File: src/rtl/pipe_stage_reg_if.sv
// Valid/ready handshake bundle for one pipeline-stage register: upstream side
// (in_*) and downstream side (out_*) carried together.
interface pipe_stage_reg_if #(
    parameter int DATA_W = 64
);
    logic              in_valid_i;
    logic              in_ready_o;
    logic [DATA_W-1:0] in_data_i;
    logic              out_valid_o;
    logic              out_ready_i;
    logic [DATA_W-1:0] out_data_o;

    modport master (
        output in_valid_i,
        output in_data_i,
        output out_ready_i,
        input  in_ready_o,
        input  out_valid_o,
        input  out_data_o
    );

    modport slave (
        input  in_valid_i,
        input  in_data_i,
        input  out_ready_i,
        output in_ready_o,
        output out_valid_o,
        output out_data_o
    );
endinterface

File: src/rtl/pipe_stage_reg.sv
// Elastic pipeline-stage register with flush, optional 2-entry skid buffer
// (registered ready) and a saturating stall-cycle counter.
module pipe_stage_reg #(
    parameter int                DATA_W    = 64,
    parameter logic [DATA_W-1:0] FLUSH_VAL = {DATA_W{1'b0}},
    parameter int                SKID      = 1,
    parameter int                CNT_W     = 16
) (
    input  logic             clk_i,
    input  logic             rst_i,
    input  logic             flush_i,
    pipe_stage_reg_if.slave  bus,
    output logic [CNT_W-1:0] stall_cnt_o
);

    typedef enum logic [1:0] {
        ST_EMPTY = 2'b00,
        ST_FULL  = 2'b01,
        ST_SKID  = 2'b10
    } state_t;

    state_t            state_r;
    state_t            state_s;
    logic [DATA_W-1:0] main_r;
    logic [DATA_W-1:0] main_s;
    logic [DATA_W-1:0] skid_r;
    logic [DATA_W-1:0] skid_s;
    logic [CNT_W-1:0]  cnt_r;
    logic [CNT_W-1:0]  cnt_s;
    logic              in_ready_s;
    logic              out_valid_s;
    logic              ti_s;
    logic              to_s;

    // With the skid buffer, ready depends only on the state register; without it
    // ready looks through to out_ready_i so a full stage can still stream.
    assign out_valid_s = (state_r != ST_EMPTY);
    assign in_ready_s  = (SKID != 0) ? (state_r != ST_SKID)
                                     : ((state_r == ST_EMPTY) | bus.out_ready_i);
    assign ti_s        = bus.in_valid_i & in_ready_s;
    assign to_s        = out_valid_s & bus.out_ready_i;

    // Next-state and payload steering; flush overrides every transition.
    always_comb begin
        state_s = state_r;
        main_s  = main_r;
        skid_s  = skid_r;
        if (flush_i) begin
            state_s = ST_EMPTY;
            main_s  = FLUSH_VAL;
            skid_s  = FLUSH_VAL;
        end else begin
            case (state_r)
                ST_EMPTY: begin
                    if (ti_s) begin
                        state_s = ST_FULL;
                        main_s  = bus.in_data_i;
                    end else begin
                        state_s = ST_EMPTY;
                    end
                end
                ST_FULL: begin
                    if (ti_s && to_s) begin
                        main_s = bus.in_data_i;
                    end else if (ti_s) begin
                        // Only reachable with the skid buffer: park the newer entry.
                        state_s = ST_SKID;
                        skid_s  = bus.in_data_i;
                    end else if (to_s) begin
                        state_s = ST_EMPTY;
                        main_s  = FLUSH_VAL;
                    end else begin
                        state_s = ST_FULL;
                    end
                end
                ST_SKID: begin
                    if (to_s) begin
                        state_s = ST_FULL;
                        main_s  = skid_r;
                        skid_s  = FLUSH_VAL;
                    end else begin
                        state_s = ST_SKID;
                    end
                end
                default: begin
                    state_s = ST_EMPTY;
                    main_s  = FLUSH_VAL;
                    skid_s  = FLUSH_VAL;
                end
            endcase
        end
    end

    // Stall counter saturates instead of wrapping; flush does not clear it.
    always_comb begin
        if (out_valid_s && !bus.out_ready_i && (cnt_r != {CNT_W{1'b1}})) begin
            cnt_s = cnt_r + {{(CNT_W-1){1'b0}}, 1'b1};
        end else begin
            cnt_s = cnt_r;
        end
    end

    // State, payload and counter registers.
    always_ff @(posedge clk_i or posedge rst_i) begin
        if (rst_i) begin
            state_r <= ST_EMPTY;
            main_r  <= FLUSH_VAL;
            skid_r  <= FLUSH_VAL;
            cnt_r   <= {CNT_W{1'b0}};
        end else begin
            state_r <= state_s;
            main_r  <= main_s;
            skid_r  <= skid_s;
            cnt_r   <= cnt_s;
        end
    end

    assign bus.in_ready_o  = in_ready_s;
    assign bus.out_valid_o = out_valid_s;
    assign bus.out_data_o  = main_r;
    assign stall_cnt_o     = cnt_r;

endmodule

File: src/flat_wrapper.sv
// flat-port wrapper written by rule: the top's interface ports become plain ports
module pipe_stage_reg_flat 
#(
    parameter int                DATA_W    = 64,
    parameter logic [DATA_W-1:0] FLUSH_VAL = {DATA_W{1'b0}},
    parameter int                SKID      = 1,
    parameter int                CNT_W     = 16
)
  (clk_i, rst_i, flush_i, stall_cnt_o, bus_in_valid_i, bus_in_data_i, bus_out_ready_i, bus_in_ready_o, bus_out_valid_o, bus_out_data_o);
  pipe_stage_reg_if #(.DATA_W(DATA_W)) bus_i ();
  input  logic clk_i;
  input  logic rst_i;
  input  logic flush_i;
  output logic [CNT_W-1:0] stall_cnt_o;
  input wire logic [$bits(bus_i.in_valid_i)-1:0] bus_in_valid_i;
  input wire logic [$bits(bus_i.in_data_i)-1:0] bus_in_data_i;
  input wire logic [$bits(bus_i.out_ready_i)-1:0] bus_out_ready_i;
  output wire logic [$bits(bus_i.in_ready_o)-1:0] bus_in_ready_o;
  output wire logic [$bits(bus_i.out_valid_o)-1:0] bus_out_valid_o;
  output wire logic [$bits(bus_i.out_data_o)-1:0] bus_out_data_o;
  assign bus_i.in_valid_i = bus_in_valid_i;
  assign bus_i.in_data_i = bus_in_data_i;
  assign bus_i.out_ready_i = bus_out_ready_i;
  assign bus_in_ready_o = bus_i.in_ready_o;
  assign bus_out_valid_o = bus_i.out_valid_o;
  assign bus_out_data_o = bus_i.out_data_o;
  pipe_stage_reg #(.DATA_W(DATA_W), .FLUSH_VAL(FLUSH_VAL), .SKID(SKID), .CNT_W(CNT_W)) u_core (.clk_i(clk_i), .rst_i(rst_i), .flush_i(flush_i), .bus(bus_i), .stall_cnt_o(stall_cnt_o));
endmodule
File: config.mk
export PLATFORM = ihp-sg13g2
export DESIGN_NAME = pipe_stage_reg_flat
export DESIGN_NICKNAME = d
export VERILOG_FILES = /design/src/rtl/pipe_stage_reg_if.sv /design/src/rtl/pipe_stage_reg.sv /design/src/flat_wrapper.sv
export SDC_FILE = /design/constraint.sdc
export NUM_CORES = 1
export LEC_CHECK = 0
export BUFFER_PORTS_ARGS = -buffer_cell sg13g2_buf_1
export CAP_MARGIN = 25
export CORE_MARGIN = 18
export CORE_UTILIZATION = 45
export CTS_BUF_LIST = sg13g2_buf_2 sg13g2_buf_4 sg13g2_buf_8
export CTS_CLUSTER_SIZE = 5
export DETAILED_ROUTE_END_ITERATION = 16
export PLACE_DENSITY_LB_ADDON = 0.2
export SLEW_MARGIN = 15
export SYNTH_ARGS = -nofsm -noshare
export SYNTH_HDL_FRONTEND = slang
export SYNTH_SLANG_ARGS = --single-unit
File: constraint.sdc
create_clock -name clk_i -period 3.17 [get_ports clk_i]
set_input_delay 0.1585 -clock clk_i [delete_from_list [all_inputs] [get_ports clk_i]]
set_output_delay 0.1585 -clock clk_i [all_outputs]
set_load 0.1 [all_outputs]
==> flow_metrics.py, run 1 <==
metrics = {
    "hold_path": {
        "hold_path.class": "in -> reg",
    },
    "drt": {
        "routedWlPerCell_um": 28.1,
        "drc": 0,
        "drt_pass1_iterations": 4,
        "via_per_inst": 6.16,
        "metal4_length_um": 411,
        "metal3_length_um": 12200,
        "wl_metal2_um": 13700,
        "drtIter0Drc": 300,
        "antenna_left": 0,
        "routed_wl_um": 26400,
        "vias": 5770,
    },
    "die": {
        "die_area_um2": 42200,
        "num_rows": 44,
        "core_um2": 28100,
        "die_w_um": 206,
        "ioPinCount": 151,
        "start_util_pct": 46.0,
        "fp.dieH_um": 206,
        "taps": 0,
    },
    "power_and_ir_drop": {
        "p_sw_mw": 1.27,
        "combPwrFrac_pct": 14.9,
        "intPower_mw": 3.97,
        "seqPwrFrac_pct": 52.1,
        "finalPower_mw": 5.24,
        "peakVddDrop_mv": 3.09,
        "power_density_nw_per_um2": 343,
        "total_leakage_power_nw": 876,
        "p_sw_share_pct": 24.2,
        "power.share.clock_pct": 33.0,
    },
    "sta": {
        "rsz0062_at_grt": "false",
        "fin_setup_tns_ns": 0,
        "max_slew.worst_pin.slew_ns": 0.446,
        "setup_viol": 0,
        "period_share_pct": 60.1,
        "fmax_mhz": 524,
        "slew_violations": 0,
        "slew_headroom_pct": 82.2,
        "period_needed_ns": 1.91,
        "hold_violations": 0,
        "finClkSkew_ns": 0.00668,
        "drv_fanout": 1,
    },
    "synth": {
        "synth_top_area_cell": "dfrbpq_1",
        "yosys-top-cells-count": "dfrbpq_1, inv_1, nand3_1",
        "syn_inst": 683,
        "synth_seq_cells": 146,
        "avgSynthCellArea_um2": 18.9,
        "yosysSeqAreaShare_pct": 55.3,
        "synth_area_um2": 12900,
        "ys_types": 29,
        "synth_flop_cell": "dfrbpq_1",
        "netlist.area_leader.share_pct": 55.3,
        "ys_warn_count": 1,
        "ys_top_cells_by_area": "dfrbpq_1, mux2_1, a21o_1",
        "synth_fp_nets": 752,
        "synth_most_common_cell": "dfrbpq_1",
    },
    "grt": {
        "use_metal2_pct": 20.0,
        "grtUsagemetal4_pct": 0.232,
        "grt_pass1_vias": 6344,
        "use_metal3_pct": 14.1,
        "grt_overflow": 0,
        "grt_pass1_wl_um": 41800,
        "antenna_found_initial": 0,
        "top_usage_layer": "Metal2",
        "grt_start_max_net_pins": 17,
        "grt_use_total_pct": 8.43,
    },
    "cts": {
        "cts_resized": 0,
        "cts_buffers": 49,
        "numClockSinks": 146,
        "htreeDepth": 5,
        "cts_tree": "done",
        "ctsRootBufferMaster": "buf_8",
        "clockBufferDepth": 3,
        "clock_latency_ns": 0.30,
        "clk_pin_slew_ns": 0.02,
    },
    "placed_design": {
        "routabilityCongestion": 0.532,
        "dpl_cell_area_um2": 14000,
        "hpwl_um": 20800,
        "io_buffers": 150,
    },
    "critical_path": {
        "critPathArrivalTime_ns": 2.09,
        "startpoint_type": "input pin",
        "worst-setup-path-type": "in -> reg",
        "worstPathMaxFanout": 8,
        "cp.required_ns": 3.35,
        "crit_path_end_kind": "flip-flop",
    },
    "run": {
        "drv_cap": 0,
    },
    "cells_and_area": {
        "fillers": 1581,
        "area_delta_synth_final_pct": 18.1,
        "multi_input_area_um2": 4650,
        "antenna_cells": 0,
        "nets": 994,
        "drive_gt1_share_pct": 5.98,
        "final_util_pct": 54.4,
        "post-route-cell-area_um2": 15300,
        "regArea_um2": 7150,
    },
    "status": {
        "outcome": "finished, violations left",
        "failed_checks": "fanout limit",
    },
}
-- worst max-delay path: stages --
cell and delay [ns]:
dlygate4sd3_1 0.34, buf_1 0.08, buf_1 0.19, buf_1 0.21
nor2_1 0.06, o21ai_1 0.15, buf_1 0.27, buf_1 0.21
buf_1 0.20, o21ai_1 0.10, mux2_1 0.12
-- cells in the final DEF (no fill, tap or decap), drive strengths merged, types with 2 or more instances in the layout --
| master | synthesis | final |
|---|---|---|
| a21oi | 15 | 15 |
| nor2 | 12 | 12 |
| a21o | 64 | 64 |
| nand4 | 5 | 5 |
| dfrbpq | 146 | 146 |
| xnor2 | 4 | 4 |
| mux2 | 66 | 66 |
| nor4 | 66 | 66 |
| nand2 | 7 | 7 |
| or2 | 2 | 2 |
| buf | 61 | 300 |
| and2 | 7 | 7 |
| inv | 74 | 88 |
| nor2b | 3 | 3 |
| nand3 | 71 | 71 |
| o21ai | 69 | 69 |
| nor3 | 6 | 6 |
-- metrics by stage --
stage	hold WS, ns	setup slack, ns	std cells
floorplan	0.280	0.314	683
global placement	0.283	1.41	873
detailed placement	0.286	1.31	873
CTS	0.0743	1.27	937
global route	0.0777	1.11	937
finish	0.0939	1.26	937
-- cells by family after synthesis --
family / count (synthesis) / synth area share (%)
AOI/OAI and AO/OA: 148 / 12.2
xor gates and xnor gates: 5 / 0.561
buffers and inverters: 135 / 8.75
DFF: 146 / 55.3
muxes: 66 / 9.26
and+or+nand+nor: 183 / 14.0
-- area by class of cell --
type / count / share of cell area [%]
Timing Repair Buffer: 252 / 12.0
Multi-Input combinational cell: 402 / 30.4
Inverter: 74 / 2.65
Clock buffer: 49 / 7.57
Sequential cell: 146 / 46.8
Clock inverter: 14 / 0.499
-- flip-flops by register name (all words and copies together) (netlist names) --
signal                 cells
u_core.bus.out_data_o     64
u_core.state_r             2
u_core.stall_cnt_o        16
u_core.skid_r             64
-- final timing paths --
path	from	to	slack, ns	cells past startpoint
hold reg to reg	u_core.stall_cnt_o[12]$_DFFE_PP0P_	u_core.stall_cnt_o[12]$_DFFE_PP0P_	0.29	1
min in group asynchronous	rst_i	u_core.skid_r[28]$_DFFE_PP0P_	0.35	3
hold / removal	bus_in_valid_i	u_core.state_r[1]$_DFFE_PP0P_	0.09	3
max in group asynchronous	rst_i	u_core.bus.out_data_o[14]$_DFFE_PP0P_	2.11	6
setup reg to reg	u_core.state_r[1]$_DFFE_PP0P_	u_core.skid_r[32]$_DFFE_PP0P_	1.36	9
setup / recovery	flush_i	u_core.bus.out_data_o[36]$_DFFE_PP0P_	1.26	11
-- routing by layer --
metal / vias up / share of wire [%]
Metal5: - / 0.11
Metal4: 6 / 1.6
Metal3: 91 / 46
Metal2: 2658 / 52
Metal1: 3015 / -
-- power groups by stage --
stage                     logic [mW]  clock network, mW  registers, mW
after global routing           0.829               1.84           2.74
after floorplan                0.255                  0           3.14
after CTS                      0.788               1.75           2.73
after global placement         0.777                  0           2.74
final                          0.782               1.73           2.73
after detailed placement       0.785                  0           2.75
-- repair_timing --
item / 4_1_cts / 5_1_grt
endpoints found under the hold margin: 1 / 0
setup buffers: 0 / 0
hold buffers: 1 / 0
endpoints found under the setup margin: 0 / 0
Power figures use the tool's default switching activity.
==> run 2: changes to the inputs <==
clock period = 1.5 ns   (was 3.17 ns; I/O delays follow)
==> flow_metrics.py, run 2 (synthesized netlist as in run 1, its figures left out) <==
metrics = {
    "cells_and_area": {
        "drive_gt1_share_pct": 8.34,
        "area_delta_synth_final_pct": 20.6,
        "antenna_cells": 0,
        "post-route-cell-area_um2": 15600,
        "nets": 1016,
        "mostFrequentLayoutCell": "buf_1",
        "fillers": 1569,
        "final_cell_mix": "buf_1, dfrbpq_1, inv_1",
    },
    "grt": {
        "grt_pass1_wl_um": 42400,
        "grt_overflow": 0,
        "grt_pass1_vias": 6381,
        "grt_start_max_net_pins": 17,
        "grt_use_total_pct": 8.56,
        "antenna_found_initial": 0,
    },
    "sta": {
        "max_slew.worst_pin.slew_ns": 0.446,
        "period_share_pct": 90.8,
        "hold_violations": 0,
        "slew_violations": 0,
        "period_needed_ns": 1.36,
        "fmax_mhz": 734,
        "setup_viol": 0,
        "rsz0062_at_grt": "false",
        "fin_setup_tns_ns": 0,
        "drv_fanout": 1,
        "slew_headroom_pct": 82.2,
        "finClkSkew_ns": 0.00548,
    },
    "die": {
        "start_util_pct": 46.0,
        "fp.dieH_um": 206,
        "die_area_um2": 42200,
        "taps": 0,
        "ioPinCount": 151,
        "num_rows": 44,
        "die_w_um": 206,
        "core_um2": 28100,
    },
    "cts": {
        "postCtsSetupRepairBufs": 0,
        "cts_buffers": 49,
        "cts_tree": "done",
        "clock_latency_ns": 0.30,
        "htreeDepth": 5,
        "clockBufferDepth": 3,
        "clk_pin_slew_ns": 0.03,
        "numClockSinks": 146,
        "ctsRootBufferMaster": "buf_8",
    },
    "drt": {
        "antenna_left": 0,
        "via_per_inst": 6.07,
        "routedWlPerCell_um": 27.8,
        "drc": 0,
        "drtIter0Drc": 334,
        "drt_pass1_iterations": 4,
        "vias": 5823,
        "routed_wl_um": 26600,
    },
    "status": {
        "failed_checks": "fanout limit",
        "outcome": "finished, violations left",
    },
    "placed_design": {
        "routabilityCongestion": 0.537,
        "io_buffers": 150,
        "dpl_cell_area_um2": 14300,
        "hpwl_um": 20900,
    },
    "critical_path": {
        "critPathArrivalTime_ns": 1.54,
        "startpoint_type": "flip-flop",
        "cp.required_ns": 1.68,
        "worst-setup-path-type": "reg -> reg",
        "worstPathMaxFanout": 8,
        "crit_path_end_kind": "flip-flop",
    },
    "power_and_ir_drop": {
        "power_density_nw_per_um2": 711,
        "total_leakage_power_nw": 866,
        "peakVddDrop_mv": 7.79,
    },
    "run": {
        "drv_cap": 0,
    },
    "hold_path": {
        "hold_path.class": "in -> reg",
    },
}
==> run 2: layout make-up <==
class	count	area (um2)	share of cell area (%)
sequential	146	7150	45.8
multi-input combinational	402	4650	29.8
timing repair buffer	274	2160	13.8
clock buffer	49	1160	7.41
inverter	74	410	2.63
clock inverter	14	76.2	0.488
==> run 2: final timing paths <==
check	from	to	depth (start not counted)	slack, ns
setup / recovery	u_core.state_r[1]$_DFFE_PP0P_	u_core.bus.out_data_o[33]$_DFFE_PP0P_	7	0.14
setup reg to reg	u_core.state_r[1]$_DFFE_PP0P_	u_core.bus.out_data_o[33]$_DFFE_PP0P_	7	0.14
hold reg to reg	u_core.stall_cnt_o[12]$_DFFE_PP0P_	u_core.stall_cnt_o[12]$_DFFE_PP0P_	1	0.29
max in group asynchronous	rst_i	u_core.bus.out_data_o[38]$_DFFE_PP0P_	4	0.94
min in group asynchronous	rst_i	u_core.skid_r[17]$_DFFE_PP0P_	3	0.14
hold / removal	bus_in_data_i[50]	u_core.skid_r[50]$_DFFE_PP0P_	4	0.02
==> run 2: power by group <==
group | internal (mW) | total (mW) | switching (mW)
registers | 5.63 | 5.76 | 0.130
logic | 0.379 | 1.69 | 1.32
clock network | 2.41 | 3.65 | 1.23
total | 8.42 | 11.1 | 2.68
==> run 2: worst max-delay path: stages (launching register included) <==
cell and delay, ns:
dfrbpq_1 0.24, mux2_1 0.18, nor2_1 0.04, o21ai_1 0.17, buf_8 0.14, buf_4 0.13
buf_2 0.16, mux2_1 0.19
==> run 2: metrics by stage <==
stage / hold slack, ns / cells / setup slack (ns) / power [mW] / util [%]
4_1_cts: 0.00463 / 959 / 0.0256 / 11.2 / 55.5
3_3_place_gp: 0.276 / 891 / 0.187 / 7.47 / 50.9
2_1_floorplan: 0.197 / 683 / 0.116 / 7.14 / -
3_5_place_dp: 0.288 / 893 / 0.0872 / 7.50 / 50.9
5_1_grt: 0.00193 / 959 / 0.0217 / 11.5 / 55.5
6_report: 0.0249 / 959 / 0.138 / 11.1 / 55.5
==> run 2: layer usage <==
metal / track usage, % / routed length, um
Metal2: 20.6 / 13800
Metal3: 14.3 / 12400
Metal4: 0 / 444
Metal5: 0 / 0
==> run 2: what timing repair did <==
item	in CTS	in global routing
resized for setup	0	3
hold buffers	3	0
endpoints found under the setup margin	0	15
endpoints found under the hold margin	2	0
